**src/rtl/axi_lite_master.sv**
```systemverilog
// AXI-Lite master for the APB-to-AXI-Lite bridge: runs one AW/W/B or AR/R transaction
// per start request and returns read data, response code and a completion pulse.
module axi_lite_master #(
   parameter int unsigned AW_APB = 32,
   parameter int unsigned DW_APB = 32
) (
   input  logic                  apb_clk,
   input  logic                  sys_aresetn,
   input  logic                  start_write,
   input  logic                  start_read,
   input  logic [AW_APB-1:0]     address,
   input  logic [DW_APB-1:0]     write_data,
   input  logic [DW_APB/8-1:0]   be,
   input  logic [2:0]            prot,
   output logic [DW_APB-1:0]     read_data,
   output logic                  read_data_valid,
   output logic                  done_write,
   output logic [1:0]            resp,
   output logic                  busy,
   output logic [AW_APB-1:0]     m_axi_awaddr,
   output logic [2:0]            m_axi_awprot,
   output logic                  m_axi_awvalid,
   input  logic                  m_axi_awready,
   output logic [DW_APB-1:0]     m_axi_wdata,
   output logic [DW_APB/8-1:0]   m_axi_wstrb,
   output logic                  m_axi_wvalid,
   input  logic                  m_axi_wready,
   input  logic [1:0]            m_axi_bresp,
   input  logic                  m_axi_bvalid,
   output logic                  m_axi_bready,
   output logic [AW_APB-1:0]     m_axi_araddr,
   output logic [2:0]            m_axi_arprot,
   output logic                  m_axi_arvalid,
   input  logic                  m_axi_arready,
   input  logic [DW_APB-1:0]     m_axi_rdata,
   input  logic [1:0]            m_axi_rresp,
   input  logic                  m_axi_rvalid,
   output logic                  m_axi_rready
);

   typedef enum logic [2:0] {StIdle, StWrReq, StWrResp, StRdReq, StRdResp} state_e;

   state_e              state_q, state_d;
   logic [AW_APB-1:0]   awaddr_q, awaddr_d, araddr_q, araddr_d;
   logic [2:0]          awprot_q, awprot_d, arprot_q, arprot_d;
   logic [DW_APB-1:0]   wdata_q, wdata_d, rdata_q, rdata_d;
   logic [DW_APB/8-1:0] wstrb_q, wstrb_d;
   logic                awvalid_q, awvalid_d, wvalid_q, wvalid_d, bready_q, bready_d;
   logic                arvalid_q, arvalid_d, rready_q, rready_d;
   logic                aw_done_q, aw_done_d, w_done_q, w_done_d;
   logic                rdv_q, rdv_d, done_q, done_d, busy_q, busy_d;
   logic [1:0]          resp_q, resp_d;

   always_comb begin
      state_d   = state_q;
      awaddr_d  = awaddr_q;
      awprot_d  = awprot_q;
      araddr_d  = araddr_q;
      arprot_d  = arprot_q;
      wdata_d   = wdata_q;
      wstrb_d   = wstrb_q;
      rdata_d   = rdata_q;
      awvalid_d = awvalid_q;
      wvalid_d  = wvalid_q;
      bready_d  = bready_q;
      arvalid_d = arvalid_q;
      rready_d  = rready_q;
      aw_done_d = aw_done_q;
      w_done_d  = w_done_q;
      resp_d    = resp_q;
      busy_d    = busy_q;
      rdv_d     = 1'b0;
      done_d    = 1'b0;
      case (state_q)
         StIdle: begin
            // Write has priority; a simultaneous read request is dropped.
            if (start_write) begin
               awaddr_d  = address;
               awprot_d  = prot;
               wdata_d   = write_data;
               wstrb_d   = be;
               awvalid_d = 1'b1;
               wvalid_d  = 1'b1;
               busy_d    = 1'b1;
               state_d   = StWrReq;
            end else if (start_read) begin
               araddr_d  = address;
               arprot_d  = prot;
               arvalid_d = 1'b1;
               busy_d    = 1'b1;
               state_d   = StRdReq;
            end
         end
         StWrReq: begin
            aw_done_d = aw_done_q | (awvalid_q & m_axi_awready);
            w_done_d  = w_done_q | (wvalid_q & m_axi_wready);
            if (awvalid_q && m_axi_awready) awvalid_d = 1'b0;
            if (wvalid_q && m_axi_wready) wvalid_d = 1'b0;
            if (aw_done_d && w_done_d) begin
               aw_done_d = 1'b0;
               w_done_d  = 1'b0;
               bready_d  = 1'b1;
               state_d   = StWrResp;
            end
         end
         StWrResp: begin
            if (m_axi_bvalid && bready_q) begin
               resp_d   = m_axi_bresp;
               done_d   = 1'b1;
               bready_d = 1'b0;
               busy_d   = 1'b0;
               state_d  = StIdle;
            end
         end
         StRdReq: begin
            if (arvalid_q && m_axi_arready) begin
               arvalid_d = 1'b0;
               rready_d  = 1'b1;
               state_d   = StRdResp;
            end
         end
         StRdResp: begin
            if (m_axi_rvalid && rready_q) begin
               rdata_d  = m_axi_rdata;
               resp_d   = m_axi_rresp;
               rdv_d    = 1'b1;
               rready_d = 1'b0;
               busy_d   = 1'b0;
               state_d  = StIdle;
            end
         end
         default: state_d = StIdle;
      endcase
   end

   always_ff @(posedge apb_clk or negedge sys_aresetn) begin
      if (!sys_aresetn) begin
         state_q   <= StIdle;
         awaddr_q  <= '0;
         awprot_q  <= '0;
         araddr_q  <= '0;
         arprot_q  <= '0;
         wdata_q   <= '0;
         wstrb_q   <= '0;
         rdata_q   <= '0;
         awvalid_q <= 1'b0;
         wvalid_q  <= 1'b0;
         bready_q  <= 1'b0;
         arvalid_q <= 1'b0;
         rready_q  <= 1'b0;
         aw_done_q <= 1'b0;
         w_done_q  <= 1'b0;
         resp_q    <= '0;
         busy_q    <= 1'b0;
         rdv_q     <= 1'b0;
         done_q    <= 1'b0;
      end else begin
         state_q   <= state_d;
         awaddr_q  <= awaddr_d;
         awprot_q  <= awprot_d;
         araddr_q  <= araddr_d;
         arprot_q  <= arprot_d;
         wdata_q   <= wdata_d;
         wstrb_q   <= wstrb_d;
         rdata_q   <= rdata_d;
         awvalid_q <= awvalid_d;
         wvalid_q  <= wvalid_d;
         bready_q  <= bready_d;
         arvalid_q <= arvalid_d;
         rready_q  <= rready_d;
         aw_done_q <= aw_done_d;
         w_done_q  <= w_done_d;
         resp_q    <= resp_d;
         busy_q    <= busy_d;
         rdv_q     <= rdv_d;
         done_q    <= done_d;
      end
   end

   assign read_data       = rdata_q;
   assign read_data_valid = rdv_q;
   assign done_write      = done_q;
   assign resp            = resp_q;
   assign busy            = busy_q;
   assign m_axi_awaddr    = awaddr_q;
   assign m_axi_awprot    = awprot_q;
   assign m_axi_awvalid   = awvalid_q;
   assign m_axi_wdata     = wdata_q;
   assign m_axi_wstrb     = wstrb_q;
   assign m_axi_wvalid    = wvalid_q;
   assign m_axi_bready    = bready_q;
   assign m_axi_araddr    = araddr_q;
   assign m_axi_arprot    = arprot_q;
   assign m_axi_arvalid   = arvalid_q;
   assign m_axi_rready    = rready_q;

endmodule
```
**config.mk**
```make
export PLATFORM = ihp-sg13g2
export DESIGN_NAME = axi_lite_master
export DESIGN_NICKNAME = d
export VERILOG_FILES = /design/src/rtl/axi_lite_master.sv
export SDC_FILE = /design/constraint.sdc
export NUM_CORES = 1
export LEC_CHECK = 0
export BUFFER_PORTS_ARGS = -buffer_cell sg13g2_buf_4
export CAP_MARGIN = 25
export CELL_PAD_IN_SITES_DETAIL_PLACEMENT = 1
export CELL_PAD_IN_SITES_GLOBAL_PLACEMENT = 1
export CORE_MARGIN = 20
export CORE_UTILIZATION = 40
export CTS_CLUSTER_SIZE = 8
export DETAILED_ROUTE_END_ITERATION = 8
export PLACE_DENSITY = 0.8
export SETUP_SLACK_MARGIN = 0.5
export SYNTH_ARGS = -nofsm -noshare
export SYNTH_HDL_FRONTEND = slang
export SYNTH_SLANG_ARGS = --single-unit
export TNS_END_PERCENT = 1
```
**constraint.sdc**
```tcl
create_clock -name apb_clk -period 1.3 [get_ports apb_clk]
set_input_delay 0.26 -clock apb_clk [delete_from_list [all_inputs] [get_ports apb_clk]]
set_output_delay 0.26 -clock apb_clk [all_outputs]
set_load 0.05 [all_outputs]
```
After elaboration in Yosys (flattened, before gate mapping)
Cells that the tools add are included.
{ "op_classes": {"bitwise": 5, "n_eq_ne": 14, "reduce_logical": 24, "mux": 33} }
{ "op_table": {"columns": ["op", "count"], "rows": [
  ["two-way mux 3 bit", 6],
  ["inequality test 2 bit, second input constant", 9],
  ["AND reduction 3 bit", 6],
  ["two-way mux 1 bit", 17],
  ["case mux 3 bit (5 select lines)", 1],
  ["case mux 1 bit (2 select lines)", 5],
  ["nonzero test 2 bit", 5],
  ["AND reduction 4 bit", 2],
  ["equality test 3 x 2 -> 1 bit, second input constant", 2],
  ["logical AND 1 bit", 6],
  ["AND reduction 5 bit", 1],
  ["two-way mux 2 bit", 2],
  ["case mux 2 bit (2 select lines)", 1],
  ["AND reduction 2 bit", 2],
  ["equality test 3 x 1 -> 1 bit, second input constant", 1],
  ["equality test 3 bit, second input constant", 1],
  ["logical NOT 3 bit", 1],
  ["inequality test 3 bit, second input constant", 1],
  ["case mux 1 bit (3 select lines)", 1],
  ["nonzero test 3 bit", 1],
  ["bitwise AND 1 bit", 2],
  ["OR 1 bit", 2],
  ["NOT 1 bit", 1]
]} }
{ "totals": {"output_inout_bits": 148, "wordCells": 95, "regBits": 153} }

Depth between registers and ports, before layout
{ "depth": {"ltp_word": 5, "ltp_mapped": 7} }

Worst setup path before layout
No wires, ideal clock.
{ "synth_timing": {"path_kind": "reg2reg", "startpoint": "register rready_q (netlist: m_axi_rready)", "endpoint": "register rdata_q[15] (netlist: read_data[15])", "setup_slack_ps": 219, "required_time_ps": 1177, "path_stages_with_launch": 6, "arrival_time_ps": 958, "path_buffers": 2, "cell_sequence": "dfrbpq_1 > nand2_1 > nor4_2 > buf_8 > buf_8 > mux2_1"} }
{ "synth_between": {"elab_chain_len": 2} }
{ "synth_lines": {"columns": ["item", "line_no", "text"], "rows": [
  ["from (decl)", "49", "logic arvalid_q, arvalid_d, rready_q, rready_d;"],
  ["from (signal assigned)", "170", "rready_q <= rready_d;"],
  ["logical AND 1 bit", "123", "if (m_axi_rvalid && rready_q) begin"],
  ["AND reduction 2 bit (no source line)", null, null],
  ["to (signal assigned)", "165", "rdata_q <= rdata_d;"],
  ["to (decl)", "46", "logic [DW_APB-1:0] wdata_q, wdata_d, rdata_q, rdata_d;"]
]} }
Every way passes these cells.
A chain may end at the register's enable or synchronous reset.

Worst setup path after layout
{ "layout_timing": {"startpoint": "register state_q[1]", "endpoint": "register awaddr_q[14] (netlist: m_axi_awaddr[14])"} }
{ "layout_between": {"elab_chain_len": 2} }
{ "layout_lines": {"columns": ["item", "line_no", "text"], "rows": [
  ["from (decl)", "43", "state_e state_q, state_d;"],
  ["from (signal assigned)", "138", "state_q <= StIdle;"],
  ["from (signal assigned)", "158", "state_q <= state_d;"],
  ["logical NOT 3 bit", "74", "case (state_q)"],
  ["AND reduction 2 bit (no source line)", null, null],
  ["to (signal assigned)", "159", "awaddr_q <= awaddr_d;"],
  ["to (decl)", "44", "logic [AW_APB-1:0] awaddr_q, awaddr_d, araddr_q, araddr_d;"]
]} }
Every way passes these cells.

==> reports/metrics.cfg <==
[timing]
worst_slack_ns=0.274
final-setup-viol-count=0
fin_crit_sh=0.789
tns_ns=0
worst_slew_pin_slew_ns=0.239
skew_ns=0.00632
fmax_mhz=975
hold_violations=0
drv_fanout=1
slew_headroom=0.905
drv_slew=0
rsz0062_at_grt=yes
fin_crit_ns=1.03

[clock_tree]
cts_max_level=5
cts-root-buf=buf_8
clk_latency_ns=0.37
clockBufferDepth=3
cts_tree=done
path_clk_slew_ns=0.03
cts.sinks=153
hold_buffers=0
cts-buffers-inserted=49

[critical_path]
arrival_ns=1.27
cp_max_fo=8
r2r_slack_ns=0.27
cp-end-kind=flop
worstSetupStartpointType=flop
reg2reg_from=state_q[1]
path_class=reg2reg
reg2reg_depth=5
crit_required_ns=1.55
r2r-end=m_axi_awaddr[14]
crit_start=state_q[1]

[pwr]
p_int_uw=17000
swShare=0.309
p_leak_uw=0.743
p_clk_frac=0.214
power.switching_uw=7610
vdd_drop_max_uv=18400
p_seq_frac=0.417
power.density_nw_per_um2=1450
combinationalPowerShare=0.369

[floorplan]
rows=43
die_w_microns=206
tap_cells=0
ios=264
start_util=0.409
core_sq_um=26800
die_area_sq_um=42300
fp.dieH_microns=206

[yosys]
synth_cells=374
synth_area_per_cell_sq_um=29.3
yosysTopAreaCell=dfrbpq_1
syn_area_sq_um=11000
ys_ff_latch=153
ys_types=23
yosys.area.top_type_share=0.683
synth_comb_area_leader=multiplexers
yosysWarnings=1
synth_compound_area_frac=0.0157
synth_mux_area_frac=0.228
yosys.area_share.simple=0.0326
synth_ff_type=dfrbpq_1
ys_seq_area_frac=0.683
synth.area.top_cells=dfrbpq_1, mux2_1, buf_8, nor2_1, a21oi_1
synth_xor_area_frac=0
syn_nets=490

[drt]
wirelength_microns=28000
post_drt_wl_per_cell_microns=37.6
first_pass_iters=4
metal4_length_microns=218
wl_metal2_microns=15400
initialDrtViolationCount=140
ant_nets=0
wl_metal3_microns=12400
vias=4232
via_per_inst=5.68
drc_errors=0

[global_route]
grt_start_max_net_pins=17
grt_usage=0.0890
grt_first_pass_wirelength_microns=40800
overflow=0
grt_pass1_vias=4851
antenna_found_initial=0

[cells_and_area]
syn_to_final_growth_pct=54.3
nFillCells=1429
final_util=0.631
final_area_sq_um=16900
fin_cells=745
final_common_cell=buf_4
final_cell_mix=buf_4, dfrbpq_1, mux2_1
drive_gt1_frac=0.487
diodes=0
final_net_count=855

[place]
gp_congestion=0.608
dp_hpwl_microns=21900
place_inst=680
port-buffer-count=263
place_ws_ns=0.120
place_area_sq_um=15000

[status]
failed_checks=fanout limit
status=finished, violations left

[min_path]
min_from=m_axi_bresp[0]
min_to=resp[0]
whs_path_depth=3
hp-class=in2reg

[job]
maxCapViolCount=0

worst max-delay path by stage:
stage          slack (ns)  depth (start not counted)                to
2_1_floorplan        0.31                          4     read_data[10]
3_3_place_gp         0.15                          6     read_data[25]
6_report             0.27                          5  m_axi_awaddr[14]
5_1_grt              0.23                          5  m_axi_araddr[29]
3_5_place_dp         0.12                          4  m_axi_awaddr[29]
4_1_cts              0.30                          5   m_axi_wdata[25]
critical path, cell delays in order, from the launching register on:
cell and delay (ns):
dfrbpq_2 0.19, nor3_2 0.13, and2_2 0.21, buf_16 0.12, buf_8 0.08, mux2_1 0.17
cell type report:
class	instances	area, sq um	area share
Clock buffer	50	1510	0.0893
Clock inverter	7	38.1	0.00225
Inverter	9	49.0	0.00289
Multi-Input combinational cell	193	3040	0.180
Sequential cell	153	7500	0.443
Timing Repair Buffer	333	4780	0.283
routing by layer:
| metal | share of wire | vias to the layer above | global-route usage |
|---|---|---|---|
| Metal1 | - | 2191 | - |
| Metal2 | 0.55 | 2005 | 0.228 |
| Metal3 | 0.44 | 36 | 0.138 |
| Metal4 | 0.0078 | 0 | 0.000638 |
| Metal5 | 0 | - | 0 |
cell families (layout without fill, tap and decap cells):
| logic type | Yosys count | count (layout) |
|---|---|---|
| mux | 138 | 138 |
| simple gates | 38 | 38 |
| flops | 153 | 153 |
| buf+inv | 28 | 399 |
| compound gates | 17 | 17 |
sequential cells by signal (all words and copies together), names as in the netlist:
name	cells
m_axi_araddr	32
m_axi_awaddr	32
m_axi_wdata	32
read_data	32
m_axi_wstrb	4
m_axi_arprot	3
m_axi_awprot	3
state_q	3
resp	2
aw_done_q	1
busy	1
done_write	1
m_axi_arvalid	1
m_axi_awvalid	1
m_axi_bready	1
m_axi_rready	1
m_axi_wvalid	1
read_data_valid	1
w_done_q	1
synth_stat cells (4+ instances only):
master	n
mux2_1	138
nand2_1	7
nand3_1	4
buf_8	14
nor2_1	9
inv_1	9
and2_1	4
a21oi_1	7
o21ai_1	5
dfrbpq_1	153
power by group through the flow:
| stage | clock (uW) | sequential [uW] | combinational [uW] |
|---|---|---|---|
| 6_report | 5270 | 10300 | 9070 |
| 5_1_grt | 5560 | 10500 | 9460 |
| 4_1_cts | 5340 | 10300 | 9090 |
| 3_5_place_dp | 0 | 10300 | 8730 |
| 3_3_place_gp | 0 | 10200 | 8580 |
| 2_1_floorplan | 0 | 13400 | 2070 |
timing repair:
action,CTS,global route
endpoints found under the setup margin,299,300
gates cloned,0,0
resized for setup,41,7
pin swaps,5,3
setup buffers,7,1
stage by stage:
| step | power [uW] | hold slack [ns] |
|---|---|---|
| 2_1_floorplan | 15400 | 0.267 |
| 3_3_place_gp | 18800 | 0.282 |
| 3_5_place_dp | 19000 | 0.300 |
| 4_1_cts | 24700 | 0.0539 |
| 5_1_grt | 25500 | 0.0457 |
| 6_report | 24600 | 0.0721 |
(Power assumes the default switching activity.)
